[config.mk]
export PLATFORM = ihp-sg13g2
export DESIGN_NAME = rs_dispatch
export DESIGN_NICKNAME = d
export VERILOG_FILES = /design/src/rtl/rs_dispatch.sv
export SDC_FILE = /design/constraint.sdc
export NUM_CORES = 1
export LEC_CHECK = 0
export BUFFER_PORTS_ARGS = -buffer_cell sg13g2_buf_2
export CAP_MARGIN = 20
export CORE_MARGIN = 25
export CORE_UTILIZATION = 45
export DETAILED_ROUTE_END_ITERATION = 16
export GPL_TIMING_DRIVEN = 0
export PLACE_DENSITY = 0.62
export SYNTH_ARGS = -nofsm -noshare
export SYNTH_HDL_FRONTEND = slang
export SYNTH_SLANG_ARGS = --single-unit
export TNS_END_PERCENT = 30
[constraint.sdc]
create_clock -name clk2 -period 1.5 [get_ports clk2]
set_input_delay 0.15 -clock clk2 [delete_from_list [all_inputs] [get_ports clk2]]
set_output_delay 0.15 -clock clk2 [all_outputs]
set_load 0.005 [all_outputs]
[src/rtl/rs_dispatch.sv]
// Reservation-station dispatch: holds pending operations, snoops the CDB to
// resolve waiting operands, and issues the lowest-index ready entry through a
// registered valid/ready output stage.
module rs_dispatch #(
  parameter int DEPTH  = 3,
  parameter int DATA_W = 16,
  parameter int TAG_W  = 3
) (
  input  logic                         clk2,
  input  logic                         rst_n,
  input  logic                         alloc_valid,
  output logic                         alloc_ready,
  input  logic [3:0]                   alloc_func,
  input  logic [DATA_W-1:0]            alloc_vj,
  input  logic [DATA_W-1:0]            alloc_vk,
  input  logic [TAG_W-1:0]             alloc_qj,
  input  logic [TAG_W-1:0]             alloc_qk,
  input  logic                         alloc_rj,
  input  logic                         alloc_rk,
  input  logic [TAG_W-1:0]             alloc_rob,
  input  logic                         cdb_valid,
  input  logic [TAG_W-1:0]             cdb_tag,
  input  logic [DATA_W-1:0]            cdb_data,
  input  logic                         flush,
  output logic                         iss_valid,
  input  logic                         iss_ready,
  output logic [3:0]                   iss_func,
  output logic [DATA_W-1:0]            iss_vj,
  output logic [DATA_W-1:0]            iss_vk,
  output logic [TAG_W-1:0]             iss_rob,
  output logic [$clog2(DEPTH+1)-1:0]   occupancy
);

  localparam int OCC_W = $clog2(DEPTH + 1);
  localparam int IDX_W = (DEPTH > 1) ? $clog2(DEPTH) : 1;

  logic [DEPTH-1:0]  r_busy;
  logic [DEPTH-1:0]  r_rj;
  logic [DEPTH-1:0]  r_rk;
  logic [3:0]        r_func [DEPTH];
  logic [DATA_W-1:0] r_vj   [DEPTH];
  logic [DATA_W-1:0] r_vk   [DEPTH];
  logic [TAG_W-1:0]  r_qj   [DEPTH];
  logic [TAG_W-1:0]  r_qk   [DEPTH];
  logic [TAG_W-1:0]  r_rob  [DEPTH];

  logic              r_iss_valid;
  logic [3:0]        r_iss_func;
  logic [DATA_W-1:0] r_iss_vj;
  logic [DATA_W-1:0] r_iss_vk;
  logic [TAG_W-1:0]  r_iss_rob;

  logic              w_elig_any;
  logic [IDX_W-1:0]  w_iss_idx;
  logic [3:0]        w_sel_func;
  logic [DATA_W-1:0] w_sel_vj;
  logic [DATA_W-1:0] w_sel_vk;
  logic [TAG_W-1:0]  w_sel_rob;
  logic              w_free_any;
  logic [IDX_W-1:0]  w_alloc_idx;
  logic [OCC_W-1:0]  w_occ;
  logic              w_load;
  logic              w_issue;
  logic              w_alloc;
  logic              w_fwd_j;
  logic              w_fwd_k;

  // Priority pick (lowest index wins by scanning downwards), free-slot search and popcount.
  always_comb begin
    w_elig_any  = 1'b0;
    w_iss_idx   = '0;
    w_sel_func  = '0;
    w_sel_vj    = '0;
    w_sel_vk    = '0;
    w_sel_rob   = '0;
    w_free_any  = 1'b0;
    w_alloc_idx = '0;
    w_occ       = '0;
    for (int i = DEPTH - 1; i >= 0; i--) begin
      if (r_busy[i] && r_rj[i] && r_rk[i]) begin
        w_elig_any = 1'b1;
        w_iss_idx  = IDX_W'(i);
        w_sel_func = r_func[i];
        w_sel_vj   = r_vj[i];
        w_sel_vk   = r_vk[i];
        w_sel_rob  = r_rob[i];
      end
      if (!r_busy[i]) begin
        w_free_any  = 1'b1;
        w_alloc_idx = IDX_W'(i);
      end
      w_occ = w_occ + OCC_W'(r_busy[i]);
    end
  end

  assign w_load  = !r_iss_valid || iss_ready;
  assign w_issue = w_load && w_elig_any;
  assign w_alloc = alloc_valid && w_free_any && !flush;
  assign w_fwd_j = cdb_valid && !alloc_rj && (alloc_qj == cdb_tag);
  assign w_fwd_k = cdb_valid && !alloc_rk && (alloc_qk == cdb_tag);

  // Entry storage: flush > alloc write (with same-cycle CDB forward) > CDB snoop / issue release.
  always_ff @(posedge clk2 or negedge rst_n) begin
    if (!rst_n) begin
      r_busy <= '0;
      r_rj   <= '0;
      r_rk   <= '0;
      for (int i = 0; i < DEPTH; i++) begin
        r_func[i] <= '0;
        r_vj[i]   <= '0;
        r_vk[i]   <= '0;
        r_qj[i]   <= '0;
        r_qk[i]   <= '0;
        r_rob[i]  <= '0;
      end
    end else begin
      for (int i = 0; i < DEPTH; i++) begin
        if (flush) begin
          r_busy[i] <= 1'b0;
          r_rj[i]   <= 1'b0;
          r_rk[i]   <= 1'b0;
        end else if (w_alloc && (w_alloc_idx == IDX_W'(i))) begin
          r_busy[i] <= 1'b1;
          r_func[i] <= alloc_func;
          r_rob[i]  <= alloc_rob;
          r_qj[i]   <= alloc_qj;
          r_qk[i]   <= alloc_qk;
          r_rj[i]   <= alloc_rj || w_fwd_j;
          r_rk[i]   <= alloc_rk || w_fwd_k;
          r_vj[i]   <= w_fwd_j ? cdb_data : alloc_vj;
          r_vk[i]   <= w_fwd_k ? cdb_data : alloc_vk;
        end else if (r_busy[i]) begin
          if (cdb_valid && !r_rj[i] && (r_qj[i] == cdb_tag)) begin
            r_rj[i] <= 1'b1;
            r_vj[i] <= cdb_data;
          end
          if (cdb_valid && !r_rk[i] && (r_qk[i] == cdb_tag)) begin
            r_rk[i] <= 1'b1;
            r_vk[i] <= cdb_data;
          end
          if (w_issue && (w_iss_idx == IDX_W'(i))) begin
            r_busy[i] <= 1'b0;
          end
        end
      end
    end
  end

  // Issue register: reloads whenever empty or being accepted, otherwise holds.
  always_ff @(posedge clk2 or negedge rst_n) begin
    if (!rst_n) begin
      r_iss_valid <= 1'b0;
      r_iss_func  <= '0;
      r_iss_vj    <= '0;
      r_iss_vk    <= '0;
      r_iss_rob   <= '0;
    end else if (flush) begin
      r_iss_valid <= 1'b0;
    end else if (w_load) begin
      r_iss_valid <= w_elig_any;
      if (w_elig_any) begin
        r_iss_func <= w_sel_func;
        r_iss_vj   <= w_sel_vj;
        r_iss_vk   <= w_sel_vk;
        r_iss_rob  <= w_sel_rob;
      end
    end
  end

  assign alloc_ready = w_free_any;
  assign occupancy   = w_occ;
  assign iss_valid   = r_iss_valid;
  assign iss_func    = r_iss_func;
  assign iss_vj      = r_iss_vj;
  assign iss_vk      = r_iss_vk;
  assign iss_rob     = r_iss_rob;

endmodule

[ihp-sg13g2_excerpts/config.mk]
# Some lines of ihp-sg13g2/config.mk
# A value set with ?= is a default, which the design's own settings replace.
export DONT_USE_CELLS += \
sg13g2_lgcp_1 \
sg13g2_sighold \
sg13g2_slgcp_1 \
sg13g2_dfrbp_2
export IO_PLACER_V ?= Metal2
export IO_PLACER_H ?= Metal3
export MIN_ROUTING_LAYER    ?= Metal2
export MAX_ROUTING_LAYER    ?= Metal5
[ihp-sg13g2_excerpts/tech.lef]
# Some lines of ihp-sg13g2/lef/sg13g2_tech.lef
LAYER Metal1
  TYPE ROUTING ;
  DIRECTION HORIZONTAL ;
  PITCH 0.42 ;
  WIDTH 0.16 ;
END Metal1
LAYER Metal2
  TYPE ROUTING ;
  DIRECTION VERTICAL ;
  PITCH 0.48 ;
  WIDTH 0.20 ;
END Metal2
LAYER Metal3
  TYPE ROUTING ;
  DIRECTION HORIZONTAL ;
  PITCH 0.42 ;
  WIDTH 0.20 ;
END Metal3
LAYER Metal4
  TYPE ROUTING ;
  DIRECTION VERTICAL ;
  PITCH 0.48 ;
  WIDTH 0.20 ;
END Metal4
LAYER Metal5
  TYPE ROUTING ;
  DIRECTION HORIZONTAL ;
  PITCH 0.42 ;
  WIDTH 0.20 ;
END Metal5
# Some lines of ihp-sg13g2/lef/sg13g2_stdcell.lef
SITE CoreSite
  CLASS CORE ;
  SIZE 0.48 BY 3.78 ;
END CoreSite
[ihp-sg13g2_excerpts/setRC.tcl]
# Some lines of ihp-sg13g2/setRC.tcl
# kohm/um and pF/um, for estimates until the routed wires are extracted.
set_layer_rc -layer Metal2 -resistance 2.53519E-03 -capacitance 1.69121E-04
set_layer_rc -layer Metal3 -resistance 1.54329E-03 -capacitance 1.82832E-04
set_layer_rc -layer Metal4 -resistance 6.31424E-04 -capacitance 1.66454E-04
set_layer_rc -layer Metal5 -resistance 6.84051E-04 -capacitance 8.57431E-05
set_wire_rc -signal -resistance 2.07259E-03 -capacitance 1.73072E-04
set_wire_rc -clock -resistance 2.48603E-03 -capacitance 1.44812E-04
[ihp-sg13g2_excerpts/cells.lib]
/* Parts of the Liberty data used for synthesis and timing (excerpt, values as in the source). It
   holds, for a selection of cell families, the type with the most total area after synthesis of the
   first run. It also covers part of the worst setup path after synthesis of the first run. Some of
   that path's arcs have their delay table, with only the index points near the path's slews and
   loads. Of an arc's conditions, only those that set its delay on the path are kept. Everything
   else is left out. */
/* ihp-sg13g2/lib/sg13g2_stdcell_typ_1p20V_25C.lib */
library (sg13g2_stdcell_typ_1p20V_25C) {
  delay_model : table_lookup;
  capacitive_load_unit (1,pf);
  leakage_power_unit : "1pW";
  time_unit : "1ns";
  voltage_unit : "1V";
  input_threshold_pct_fall : 50;
  input_threshold_pct_rise : 50;
  nom_temperature : 25;
  nom_voltage : 1.2;
  output_threshold_pct_fall : 50;
  output_threshold_pct_rise : 50;
  slew_lower_threshold_pct_fall : 20;
  slew_lower_threshold_pct_rise : 20;
  slew_upper_threshold_pct_fall : 80;
  slew_upper_threshold_pct_rise : 80;
  operating_conditions (sg13g2_stdcell_typ_1p20V_25C) {
    process : 1;
    temperature : 25;
    voltage : 1.2;
  }
  lu_table_template (TIMING_DELAY_7x7ds1) {
    variable_1 : input_net_transition;
    variable_2 : total_output_net_capacitance;
  }
  cell (sg13g2_and3_1) {
    area : 12.7008;
    pin (X) {
      direction : "output";
      function : "(A*B*C)";
      max_capacitance : 0.3;
      timing () {
        related_pin : "A";
        timing_sense : positive_unate;
        timing_type : combinational;
        cell_fall (TIMING_DELAY_7x7ds1) {
          index_1 ("0.0186, 0.0966");
          index_2 ("0.001, 0.0234, 0.039");
          values ( \
            "0.0603311, 0.11736, 0.152359", \
            "0.0950463, 0.153547, 0.18865" \
          );
        }
      }
    }
    pin (A) {
      direction : "input";
      capacitance : 0.00253572;
      rise_capacitance : 0.0025286;
      fall_capacitance : 0.00254283;
    }
    pin (B) {
      direction : "input";
      capacitance : 0.00251441;
      rise_capacitance : 0.00255653;
      fall_capacitance : 0.00247229;
    }
    pin (C) {
      direction : "input";
      capacitance : 0.00252248;
      rise_capacitance : 0.00257661;
      fall_capacitance : 0.00246835;
    }
  }
  cell (sg13g2_buf_8) {
    area : 23.5872;
    pin (X) {
      direction : "output";
      function : "A";
      max_capacitance : 2.4;
      timing () {
        related_pin : "A";
        timing_sense : positive_unate;
        timing_type : combinational;
        cell_rise (TIMING_DELAY_7x7ds1) {
          index_1 ("0.0186, 0.0966");
          index_2 ("0.001, 0.1872, 0.312");
          values ( \
            "0.0558704, 0.128711, 0.172578", \
            "0.0936785, 0.167695, 0.211413" \
          );
        }
        cell_fall (TIMING_DELAY_7x7ds1) {
          index_1 ("0.0186, 0.0966");
          index_2 ("0.001, 0.1872, 0.312");
          values ( \
            "0.0630408, 0.128584, 0.164302", \
            "0.100198, 0.166951, 0.202729" \
          );
        }
      }
    }
    pin (A) {
      direction : "input";
      capacitance : 0.00856578;
      rise_capacitance : 0.00870885;
      fall_capacitance : 0.00842272;
    }
  }
  cell (sg13g2_dfrbpq_1) {
    area : 48.9888;
    cell_leakage_power : 510.516;
    pin (Q) {
      direction : "output";
      function : "IQ";
      max_capacitance : 0.3;
      timing () {
        related_pin : "CLK";
        timing_sense : non_unate;
        timing_type : rising_edge;
        cell_fall (TIMING_DELAY_7x7ds1) {
          index_1 ("0.0186, 0.0966, 0.174");
          index_2 ("0.001, 0.0234");
          values ( \
            "0.154285, 0.209118", \
            "0.191894, 0.246853", \
            "0.217177, 0.272107" \
          );
        }
      }
    }
    pin (CLK) {
      direction : "input";
      capacitance : 0.00276968;
      rise_capacitance : 0.00296935;
      fall_capacitance : 0.00253673;
    }
    pin (D) {
      direction : "input";
      capacitance : 0.00141962;
      rise_capacitance : 0.00140953;
      fall_capacitance : 0.00142972;
    }
    pin (RESET_B) {
      direction : "input";
      capacitance : 0.00508666;
      rise_capacitance : 0.00509659;
      fall_capacitance : 0.00507838;
    }
    ff (IQ,IQN) {
      clear : "RESET_B'";
      clocked_on : "CLK";
      next_state : "D";
    }
  }
  cell (sg13g2_mux2_1) {
    area : 18.144;
    cell_leakage_power : 246.339;
    pin (X) {
      direction : "output";
      function : "(!S*A0)+(S*A1)";
      max_capacitance : 0.3;
      timing () {
        related_pin : "S";
        timing_sense : negative_unate;
        timing_type : combinational;
        when : "(A0 * !A1)";
        cell_fall (TIMING_DELAY_7x7ds1) {
          index_1 ("0.0186, 0.0966");
          index_2 ("0.001, 0.0234, 0.039");
          values ( \
            "0.138607, 0.204684, 0.240811", \
            "0.171992, 0.237997, 0.274246" \
          );
        }
      }
    }
    pin (A0) {
      direction : "input";
      capacitance : 0.00278055;
      rise_capacitance : 0.00282301;
      fall_capacitance : 0.00273808;
    }
    pin (A1) {
      direction : "input";
      capacitance : 0.00288461;
      rise_capacitance : 0.0029269;
      fall_capacitance : 0.00284232;
    }
    pin (S) {
      direction : "input";
      capacitance : 0.00505031;
      rise_capacitance : 0.00509659;
      fall_capacitance : 0.00500403;
    }
  }
  cell (sg13g2_nand3_1) {
    area : 9.072;
    cell_leakage_power : 87.1848;
    pin (Y) {
      direction : "output";
      function : "!(A*B*C)";
      max_capacitance : 0.3;
    }
    pin (A) {
      direction : "input";
      capacitance : 0.00287977;
      rise_capacitance : 0.00291574;
      fall_capacitance : 0.0028438;
    }
    pin (B) {
      direction : "input";
      capacitance : 0.00300949;
      rise_capacitance : 0.00311491;
      fall_capacitance : 0.00290407;
    }
    pin (C) {
      direction : "input";
      capacitance : 0.00297917;
      rise_capacitance : 0.00310025;
      fall_capacitance : 0.00285809;
    }
  }
  cell (sg13g2_nor3_1) {
    area : 9.072;
    pin (Y) {
      direction : "output";
      function : "!(A+B+C)";
      max_capacitance : 0.3;
      timing () {
        related_pin : "A";
        timing_sense : negative_unate;
        timing_type : combinational;
        cell_rise (TIMING_DELAY_7x7ds1) {
          index_1 ("0.0186, 0.0966");
          index_2 ("0.001, 0.0234");
          values ( \
            "0.0767666, 0.275602", \
            "0.10234, 0.302984" \
          );
        }
      }
    }
    pin (A) {
      direction : "input";
      capacitance : 0.00301098;
      rise_capacitance : 0.00297013;
      fall_capacitance : 0.00305182;
    }
    pin (B) {
      direction : "input";
      capacitance : 0.00302226;
      rise_capacitance : 0.00301265;
      fall_capacitance : 0.00303188;
    }
    pin (C) {
      direction : "input";
      capacitance : 0.00289876;
      rise_capacitance : 0.00297618;
      fall_capacitance : 0.00282134;
    }
  }
  cell (sg13g2_or3_1) {
    area : 12.7008;
    pin (X) {
      direction : "output";
      function : "(A+B+C)";
      max_capacitance : 0.3;
      timing () {
        related_pin : "C";
        timing_sense : positive_unate;
        timing_type : combinational;
        cell_rise (TIMING_DELAY_7x7ds1) {
          index_1 ("0.0186, 0.0966, 0.174");
          index_2 ("0.001, 0.0234");
          values ( \
            "0.0563994, 0.122522", \
            "0.0926472, 0.159668", \
            "0.11542, 0.183625" \
          );
        }
      }
    }
    pin (A) {
      direction : "input";
      capacitance : 0.00259423;
      rise_capacitance : 0.00260481;
      fall_capacitance : 0.00258366;
    }
    pin (B) {
      direction : "input";
      capacitance : 0.00252763;
      rise_capacitance : 0.00256438;
      fall_capacitance : 0.00249088;
    }
    pin (C) {
      direction : "input";
      capacitance : 0.00240308;
      rise_capacitance : 0.00249939;
      fall_capacitance : 0.00230678;
    }
  }
}
# Use of the excerpt's cells after synthesis of the first run
# synth_cell_usage
cell_type	count	total_area_um2
dfrbpq_1	184	9013.9
mux2_1	135	2449.4
nand3_1	141	1279.2
nor3_1	109	988.8
buf_8	21	495.3
and3_1	6	76.2
or3_1	1	12.7
types not in the excerpt (29)	646	6564.8
total	1243	20880.4

# Cell delays on the worst setup path before layout of the first run
# No wires, ideal clock.
# synth_path_start
path_type	reg2reg
launch_clk_at_ns	0.0000
# synth_path_arcs
cell_type	arc	edge_in_out	input_transition_ns	fanout	output_load_pF	cell_delay_ns	t_out_ns
dfrbpq_1	CLK->Q	rise->fall	0.0000	1	0.0084	0.1635	0.1635
buf_8	A->X	fall->fall	0.0358	4	0.0248	0.0796	0.2431
and3_1	A->X	fall->fall	0.0254	1	0.0022	0.0665	0.3096
buf_1	A->X	fall->fall	0.0208	2	0.0115	0.0795	0.3891
nor3_1	A->Y	fall->rise	0.0450	1	0.0025	0.0988	0.4878
or3_1	C->X	rise->rise	0.0739	1	0.0039	0.0906	0.5785
buf_4	A->X	rise->rise	0.0311	3	0.0164	0.0902	0.6686
buf_8	A->X	rise->rise	0.0343	10	0.0632	0.0879	0.7565
buf_16	A->X	rise->rise	0.0450	10	0.0510	0.0787	0.8352
mux2_1	S->X	rise->fall	0.0277	1	0.0014	0.1438	0.9790
# synth_capture
t_arrival_ns	0.9790
required_ns	1.3781
path_slack_ns	0.3992

==> results.txt, run 1 <==
Per report_power, the clock group accounts for 32.2% of the total. The routed layout has 11500 vias. From synthesis to final layout, the design area changed by 21.4%.

The number of nets in the synthesized netlist is 1315, and the overall die height is 265 µm. The tools report the leakage power total as 1430 nW. Wires add up to 65800 µm.

For the final hold violation count, the log shows 0. Once placement finished, the instance area stood at 22800 µm². Switching portion of total power: 20.6%. The largest total area in the synthesized netlist belongs to sg13g2_dfrbpq_1. The number of buffers inserted by port buffering works out to 94. The wire length on Metal4 is 6250 µm. The startpoint identified for the worst register-to-register timing path is r_busy[2]. Of the total power, registers draw 54.3%.

The tools report the number of ports placed on the die boundary as 115. The worst setup path is of the reg2reg kind. The effective utilization at floorplan was 46.0%; the share of the cycle needed by the critical path after routing was 99.8%. The initial antenna violation count was 0. The clock reaches the later pin of the worst-skew pair after 0.38 ns.

At the pin with the least slew margin, the transition time is 0.430 ns. For the H-tree depth, the log shows 5. The tools report the core footprint as 45400 µm².

The final count of negative-setup-slack endpoints was 0. The top routing layer in use is Metal5. The count of nets left with antenna violations once routing finished came out at 0. The number of DRC violations after detailed routing came out at 0. By area the synthesized netlist is led by sg13g2_dfrbpq_1, sg13g2_mux2_1, sg13g2_nand3_1, sg13g2_nor3_1, sg13g2_a221oi_1. Cells with a size suffix above 1 make up 22.0% of the layout. 0 antenna diodes ended up in the layout.

For the post-route cell area, the log shows 25300 µm². The tools report the launching element type of the critical path as a register. Across the run, the number of max-cap violations was 0. Entering global routing, the biggest net connects 17 pins.

Measured along the x axis, the die boundary spans 265 µm. The post-synthesis instance area was 20900 µm²; the global-route wire length before repair was 92700 µm. In this run the power spent charging and discharging nets is 3.11 mW.

CTS saw 184 sinks. The tools report the remaining global-route overflow as 0. Via count of the first global-routing pass: 11300. The highest attainable clock frequency is 668 MHz, and the number of max-fanout violations in the final report is 1. The final-report max-slew violation count was 0. The number of violations reported at the end of detailed-routing iteration 0 was 1191. The clock root buffer is sg13g2_buf_8. Cell internal power was estimated by the tool at 11.9 mW.

In the final routing, the length of wire on Metal2 measures 29100 µm. Setup TNS: 0 ns. The layout has 2488 filler cells. In this run the worst hold path is classified as in2reg. The die covers 70400 µm². Counting cells, the worst reg-to-reg path comes to 8. Worst endpoint required time: 1.75 ns. At the worst endpoint, the arrival time is 1.75 ns. Yosys instantiated no cell more often than sg13g2_dfrbpq_1. TritonCTS built the clock tree. Setup repair after global routing could not meet its margin everywhere. The number of different library cells used by synthesis comes to 36. Headroom to the max-slew limit came out at 82.9%. The deepest clock path buffer count is 3. The checks that failed: fanout limit. The congestion estimate from routability-driven global placement came to 0.518. The category of the worst setup path capture point is a register. Global routing consumed, over all layers together, 12.2% of the routing resources.

The hold-critical path endpoint was r_vk[22]. The startpoint of the lowest-slack hold path is alloc_vk[6]. The clock-pin slew on the worst setup and hold paths is 0.03 ns, and the final-stage net count is 1635. The hold path depth was 3. The utilization of the core after routing is 55.8%, and the top-area cell type share of the netlist area is 43.2%.

The cell count after synthesis is 1243, and the power per unit of standard cell area is 594 nW/µm². The peak supply drop is 11.3 mV. The most frequently used flop master after synthesis is sg13g2_dfrbpq_1. Buffers inserted during clock tree synthesis total 49. The overall power consumption was 15.0 mW; the clock period minus worst slack was 1.50 ns. The number of warnings issued by yosys is 1, and the peak fanout along the critical path is 8. The run gives 13.5% as the logic gate share of total power. Row generation in the floorplan step produced 56 rows. The register area share after synthesis came out at 43.2%. In this run the critical register-to-register path is captured at r_vk[6]. Counting instances in the post-synthesis netlist gives the leading cell types as sg13g2_dfrbpq_1, sg13g2_nand3_1, sg13g2_mux2_1.

The setup skew after layout is 0.00929 ns. The first detailed-routing pass took 5 iterations. The flow inserted 0 tap cells. After legalization and detailed placement, the total HPWL measured 53600 µm. The mean number of vias per cell came out at 7.31. After detailed routing, the average wire length per cell comes to 41.9 µm. The per-instance average area after synthesis is 16.8 µm². The flow ran to the end, but the final reports show violations.

The worst-case register-to-register setup slack was 0.003 ns. The synthesized design contains 184 register bits. For the detailed-routed wire length on Metal3, the log shows 30300 µm.
[layout by cell type, fill, tap and decap left out, types with 9 or more instances in the layout]
master                netlist  final
sg13g2_a21oi_1             75     75
sg13g2_a221oi_1            65     65
sg13g2_a22oi_1             40     40
sg13g2_and2_1              22     22
sg13g2_buf_1               68    168
sg13g2_buf_16               3     20
sg13g2_buf_2               50    161
sg13g2_buf_4               18     44
sg13g2_buf_8               21     68
sg13g2_dfrbpq_1           184    182
sg13g2_dlygate4sd3_1        0     17
sg13g2_inv_1               90     98
sg13g2_mux2_1             135    135
sg13g2_nand2_1             13     12
sg13g2_nand3_1            141    141
sg13g2_nand4_1             19     19
sg13g2_nor3_1             109    109
sg13g2_nor3_2              12     12
sg13g2_nor4_1              38     25
sg13g2_nor4_2              13     26
sg13g2_o21ai_1             48     48
sg13g2_or2_1               19     19
sg13g2_xnor2_1             17     17
sg13g2_xor2_1               9      9
[flip-flops by register name, summed over array words and instances (netlist names), 4 cells and up]
register / count
iss_vj: 16
iss_func: 4
r_rob: 9
r_qj: 9
iss_vk: 16
r_qk: 9
r_vk: 48
r_vj: 48
r_func: 12
[power groups by stage]
stage                     Combinational [mW]  Sequential, mW  Clock, mW
after CTS                               1.94            8.16       4.83
after global routing                    2.20            8.23       5.04
final                                   2.03            8.18       4.84
after global placement                  1.75            8.25          0
after detailed placement                1.88            8.21          0
after floorplan                         1.24            8.12          0
[worst max-delay path, cell delays in order, from the launching register on]
cell,delay (ns)
sg13g2_dfrbpq_1,0.18
sg13g2_buf_8,0.08
sg13g2_buf_2,0.10
sg13g2_buf_8,0.10
sg13g2_buf_2,0.09
sg13g2_buf_1,0.19
sg13g2_nor4_1,0.35
sg13g2_mux2_1,0.22
sg13g2_nor3_2,0.04
[worst max path at each step]
stage | start | endpoint | slack (ns) | cells past startpoint
floorplan | r_busy[0] | iss_func[0] | 0.40 | 9
global placement | rst_n | iss_vk[12] | -1.30 | 1
detailed placement | r_rk[1] | iss_vj[14] | -0.49 | 10
CTS | r_busy[1] | r_vk[10] | -0.002 | 9
global route | r_busy[2] | r_vk[6] | -0.01 | 8
finish | r_busy[2] | r_vk[6] | 0.003 | 8
[through the flow]
| stage | hold WS (ns) | instances | setup WS [ns] |
|---|---|---|---|
| after floorplan | 0.246 | 1243 | 0.399 |
| after global placement | 0.293 | 1337 | -1.30 |
| after detailed placement | 0.297 | 1478 | -0.491 |
| after CTS | 0.00777 | 1556 | -0.00151 |
| after global routing | 0.0117 | 1569 | -0.00984 |
| final | 0.0348 | 1569 | 0.00275 |
[final cells by class]
| type | instances | area (µm²) | area share, % |
|---|---|---|---|
| Buffer | 158 | 1910 | 7.55 |
| Clock buffer | 49 | 1500 | 5.94 |
| Clock inverter | 8 | 43.5 | 0.172 |
| Inverter | 91 | 501 | 1.98 |
| Multi-Input combinational cell | 808 | 9670 | 38.2 |
| Sequential cell | 184 | 9020 | 35.6 |
| Timing Repair Buffer | 271 | 2690 | 10.6 |
[kinds of logic after synthesis]
group                  Yosys count  share of synthesized area [%]
flip-flops                     184                           43.2
buffers and inverters          251                           11.2
AO/OA/AOI/OAI                  233                           12.3
multiplexers                   135                           11.7
XOR/XNOR                        26                           1.81
AND/OR/NAND/NOR                414                           19.8
[timing repair]
item / in CTS / in global routing
hold endpoints to repair: 42 / 0
setup buffers: 6 / 8
pin swaps: 5 / 15
hold buffers: 17 / 0
setup endpoints to repair: 110 / 123
resized for setup: 59 / 57
[routing by layer]
metal	vias up	global-route usage (%)
Metal1	5331	-
Metal2	5402	27.8
Metal4	28	1.46
Metal3	715	20.3
Metal5	-	0
Power figures use the tool's default switching activity.
==> run 2, diff against run 1 <==
- CORE_ASPECT_RATIO: not set -> 0.8
==> run 2 against run 1 <==
Compared with the run above: the flow still finishes with violations (fanout limit); clock skew shrank 0.0033 ns; global-route usage shrank 0.17 points; die area grew 0.19%; first-iteration DRC count shrank 10%; via count shrank 1.0%; combinational power is essentially flat; flip-flop and latch count is the same; hold slack gained 0.0042 ns; sequential share of layout area grew 0.069 points; critical endpoint is now r_vk[7].
==> results.txt, run 2 (same netlist as run 1, synthesis figures left out) <==
The category of the most critical setup path was reg2reg. For this block, the via count after detailed routing is 11400. Of the total power, the share spent switching nets is 20.8%. The net count of the finished layout is 1639. For the core footprint, the log shows 45400 µm².

In this run the clock root is driven by a sg13g2_buf_8. 115 I/O pins were placed. The tools report the count of standard-cell rows as 50. The tools report the logic gate share of total power as 13.7%.

The tools report the capture instance of the worst register-to-register path as r_vk[7]. The congestion estimate from routability-driven global placement came to 0.535. The utilization of the core after routing is 55.8%, and the logic depth of the worst register-to-register path is 8. The tools report the final hold violation count as 0. The logs give 54.3% for the fraction of power consumed by sequential logic and 1.75 ns for the worst endpoint required time. The die covers 70600 µm².

Along the worst path, the maximum fanout reaches 8. The H-tree depth came out at 5. The worst path needs 1.50 ns of the cycle, external delays included. Setup repair after global routing could not meet its margin everywhere.

The tools report the insertion delay of the later-clocked pin in the worst-skew pair as 0.38 ns. After detailed routing, the number of remaining DRC violations is 0. The category of the worst setup path capture point was a register. The most frequent standard cell in the layout excluding fill and tap cells was sg13g2_dfrbpq_1.

The fraction of layout instances using a drive strength above 1 is 21.9%. The run gives 54000 µm as the total half-perimeter wirelength after legalization and detailed placement. The completed layout was analyzed and its total power is 15.1 mW. For this design the ratio of total power to cell area is 595 nW/µm².

Internal power comes to 11.9 mW. The tools report the startpoint of the lowest-slack hold path as alloc_vk[13]. The tools report the critical register-to-register path startpoint as r_busy[1]. In the layout the commonest cells are sg13g2_dfrbpq_1, sg13g2_buf_1, sg13g2_buf_2.

The die width was 291 µm. In the global route stage, overall resource usage came out at 12.0%. Setup skew after layout: 0.00594 ns. For hold timing, the worst endpoint is r_vk[29].

TritonCTS built the clock tree. The effective utilization at floorplan is 46.0%. The tools report the worst-case register-to-register setup slack as 0.00008 ns.

The logs give 0 for the total inserted antenna cells and 9.63 mV for the peak supply drop. The number of max-capacitance violations reported is 0. The initial antenna violation count is 0. Counting the buffers created by CTS gives 49. The total overflow left after global routing is 0.

After detailed routing, the number of vias per cell comes to 7.22. STA classifies the critical path startpoint as a register. Derived from the worst setup path, the maximum achievable clock frequency is 667 MHz.

The tools report the final-report max-slew violation count as 0. The critical path starts at r_busy[1]. The leakage power total is 1440 nW, and the largest net degree at the start of global routing is 17. The worst pin sits at a relative slew slack of 81.3%. In this run the power spent charging and discharging nets is 3.13 mW. Setup violations remaining at the end of the flow were counted as 0. For the worst setup path, the data arrival time is 1.75 ns. Area added between synthesis and finish: 21.1%. Dividing the detail-routed wire length by the instance count gives 42.0 µm. Input and output buffers added on the ports amount to 94. In this run, the number of DRC markers left after iteration 0 of detailed routing was 1068. The largest registers in the layout are r_vj: 48 flops, r_vk: 48 flops. The run finished, with violations left. The clock network fraction of design power was 32.1%; the routed wire length was 66000 µm. The final reports fail on fanout limit.

From bottom edge to top edge, the die measures 243 µm. The logs give 93000 µm for the global-route wire length before repair and 5 for the number of iterations in the first detailed-routing pass. Along the worst hold path, the cell count comes to 3. The tree built by TritonCTS fans out to 184 sinks. The deepest clock path buffer count is 3. The via count of the first global-routing pass was 11400; the slew at the pin closest to its max-slew limit was 0.468 ns.

The number of max-fanout violations in the final report is 1. Clock-pin slew was measured on the worst setup and hold paths at 0.03 ns. Of the available clock period, the critical path in the final layout requires 100%. Worst hold-check path type: in2reg. The total number of tap cells was 0. The number of nets with antenna violations after routing came out at 0.
## run 2: cell count changes in the layout (fill, tap and decap cells not counted), sizes merged
| cell | before | now |
|---|---|---|
| dlygate4sd3 | 17 | 16 |
| buf | 461 | 466 |
## run 2: how the worst max path moves through the flow
stage                        endpoint  cells past startpoint
after global placement     iss_vk[12]                      1
after floorplan           iss_func[0]                      9
final                         r_vk[7]                      8
after CTS                     r_vk[4]                      9
after global routing         r_vk[47]                     10
after detailed placement   iss_vj[14]                     10
## run 2: worst max-delay path: stages, from the launching register on
cell and delay (ns):
sg13g2_dfrbpq_1 0.21, sg13g2_buf_8 0.10, sg13g2_buf_4 0.12, sg13g2_nand2_1 0.06, sg13g2_buf_4 0.10, sg13g2_buf_2 0.10
sg13g2_nor4_1 0.40, sg13g2_mux2_1 0.24, sg13g2_nor3_2 0.04
## run 2: timing repair
| item | in CTS | in global routing |
|---|---|---|
| hold buffers | 16 | 0 |
| pin swaps | 7 | 15 |
| resized for setup | 64 | 41 |
| endpoints found under the hold margin | 42 | 0 |
| setup buffers | 7 | 16 |
| endpoints found under the setup margin | 117 | 111 |
## run 2: metrics by stage
stage | TNS, ns | std cells | hold slack [ns] | area (µm²) | worst slack [ns]
after floorplan | 0 | 1243 | 0.246 | 20900 | 0.399
after global placement | -220.80 | 1337 | 0.291 | 21700 | -1.33
after detailed placement | -15.92 | 1480 | 0.298 | 22800 | -0.537
after CTS | 0 | 1558 | 0.0140 | 24900 | 0.00436
after global routing | -0.0191 | 1573 | 0.0121 | 25300 | -0.0135
final | 0 | 1573 | 0.0390 | 25300 | 0.0000807
## run 2: power groups by stage
stage | clock (mW) | combinational (mW) | sequential (mW)
after floorplan | 0 | 1.24 | 8.12
after global placement | 0 | 1.77 | 8.24
after detailed placement | 0 | 1.91 | 8.21
after CTS | 4.82 | 1.97 | 8.16
after global routing | 5.04 | 2.22 | 8.22
final | 4.83 | 2.06 | 8.17
## run 2: final cells by class
class / instances / area (µm²)
inverters: 91 / 501
fillers: 2440 / 20100
multi-input cells: 808 / 9690
clock inverters: 8 / 43.5
repair buffers: 276 / 2640
plain buffers: 157 / 1900
flip-flops and latches: 184 / 9020
clock buffers: 49 / 1500
## run 2: metal layers
metal | GRT usage (%) | vias up | wire [µm]
Metal1 | - | 5322 | -
Metal2 | 26.3 | 5294 | 28100
Metal3 | 21.0 | 694 | 31600
Metal4 | 0.776 | 50 | 5280
Metal5 | 0.552 | - | 984
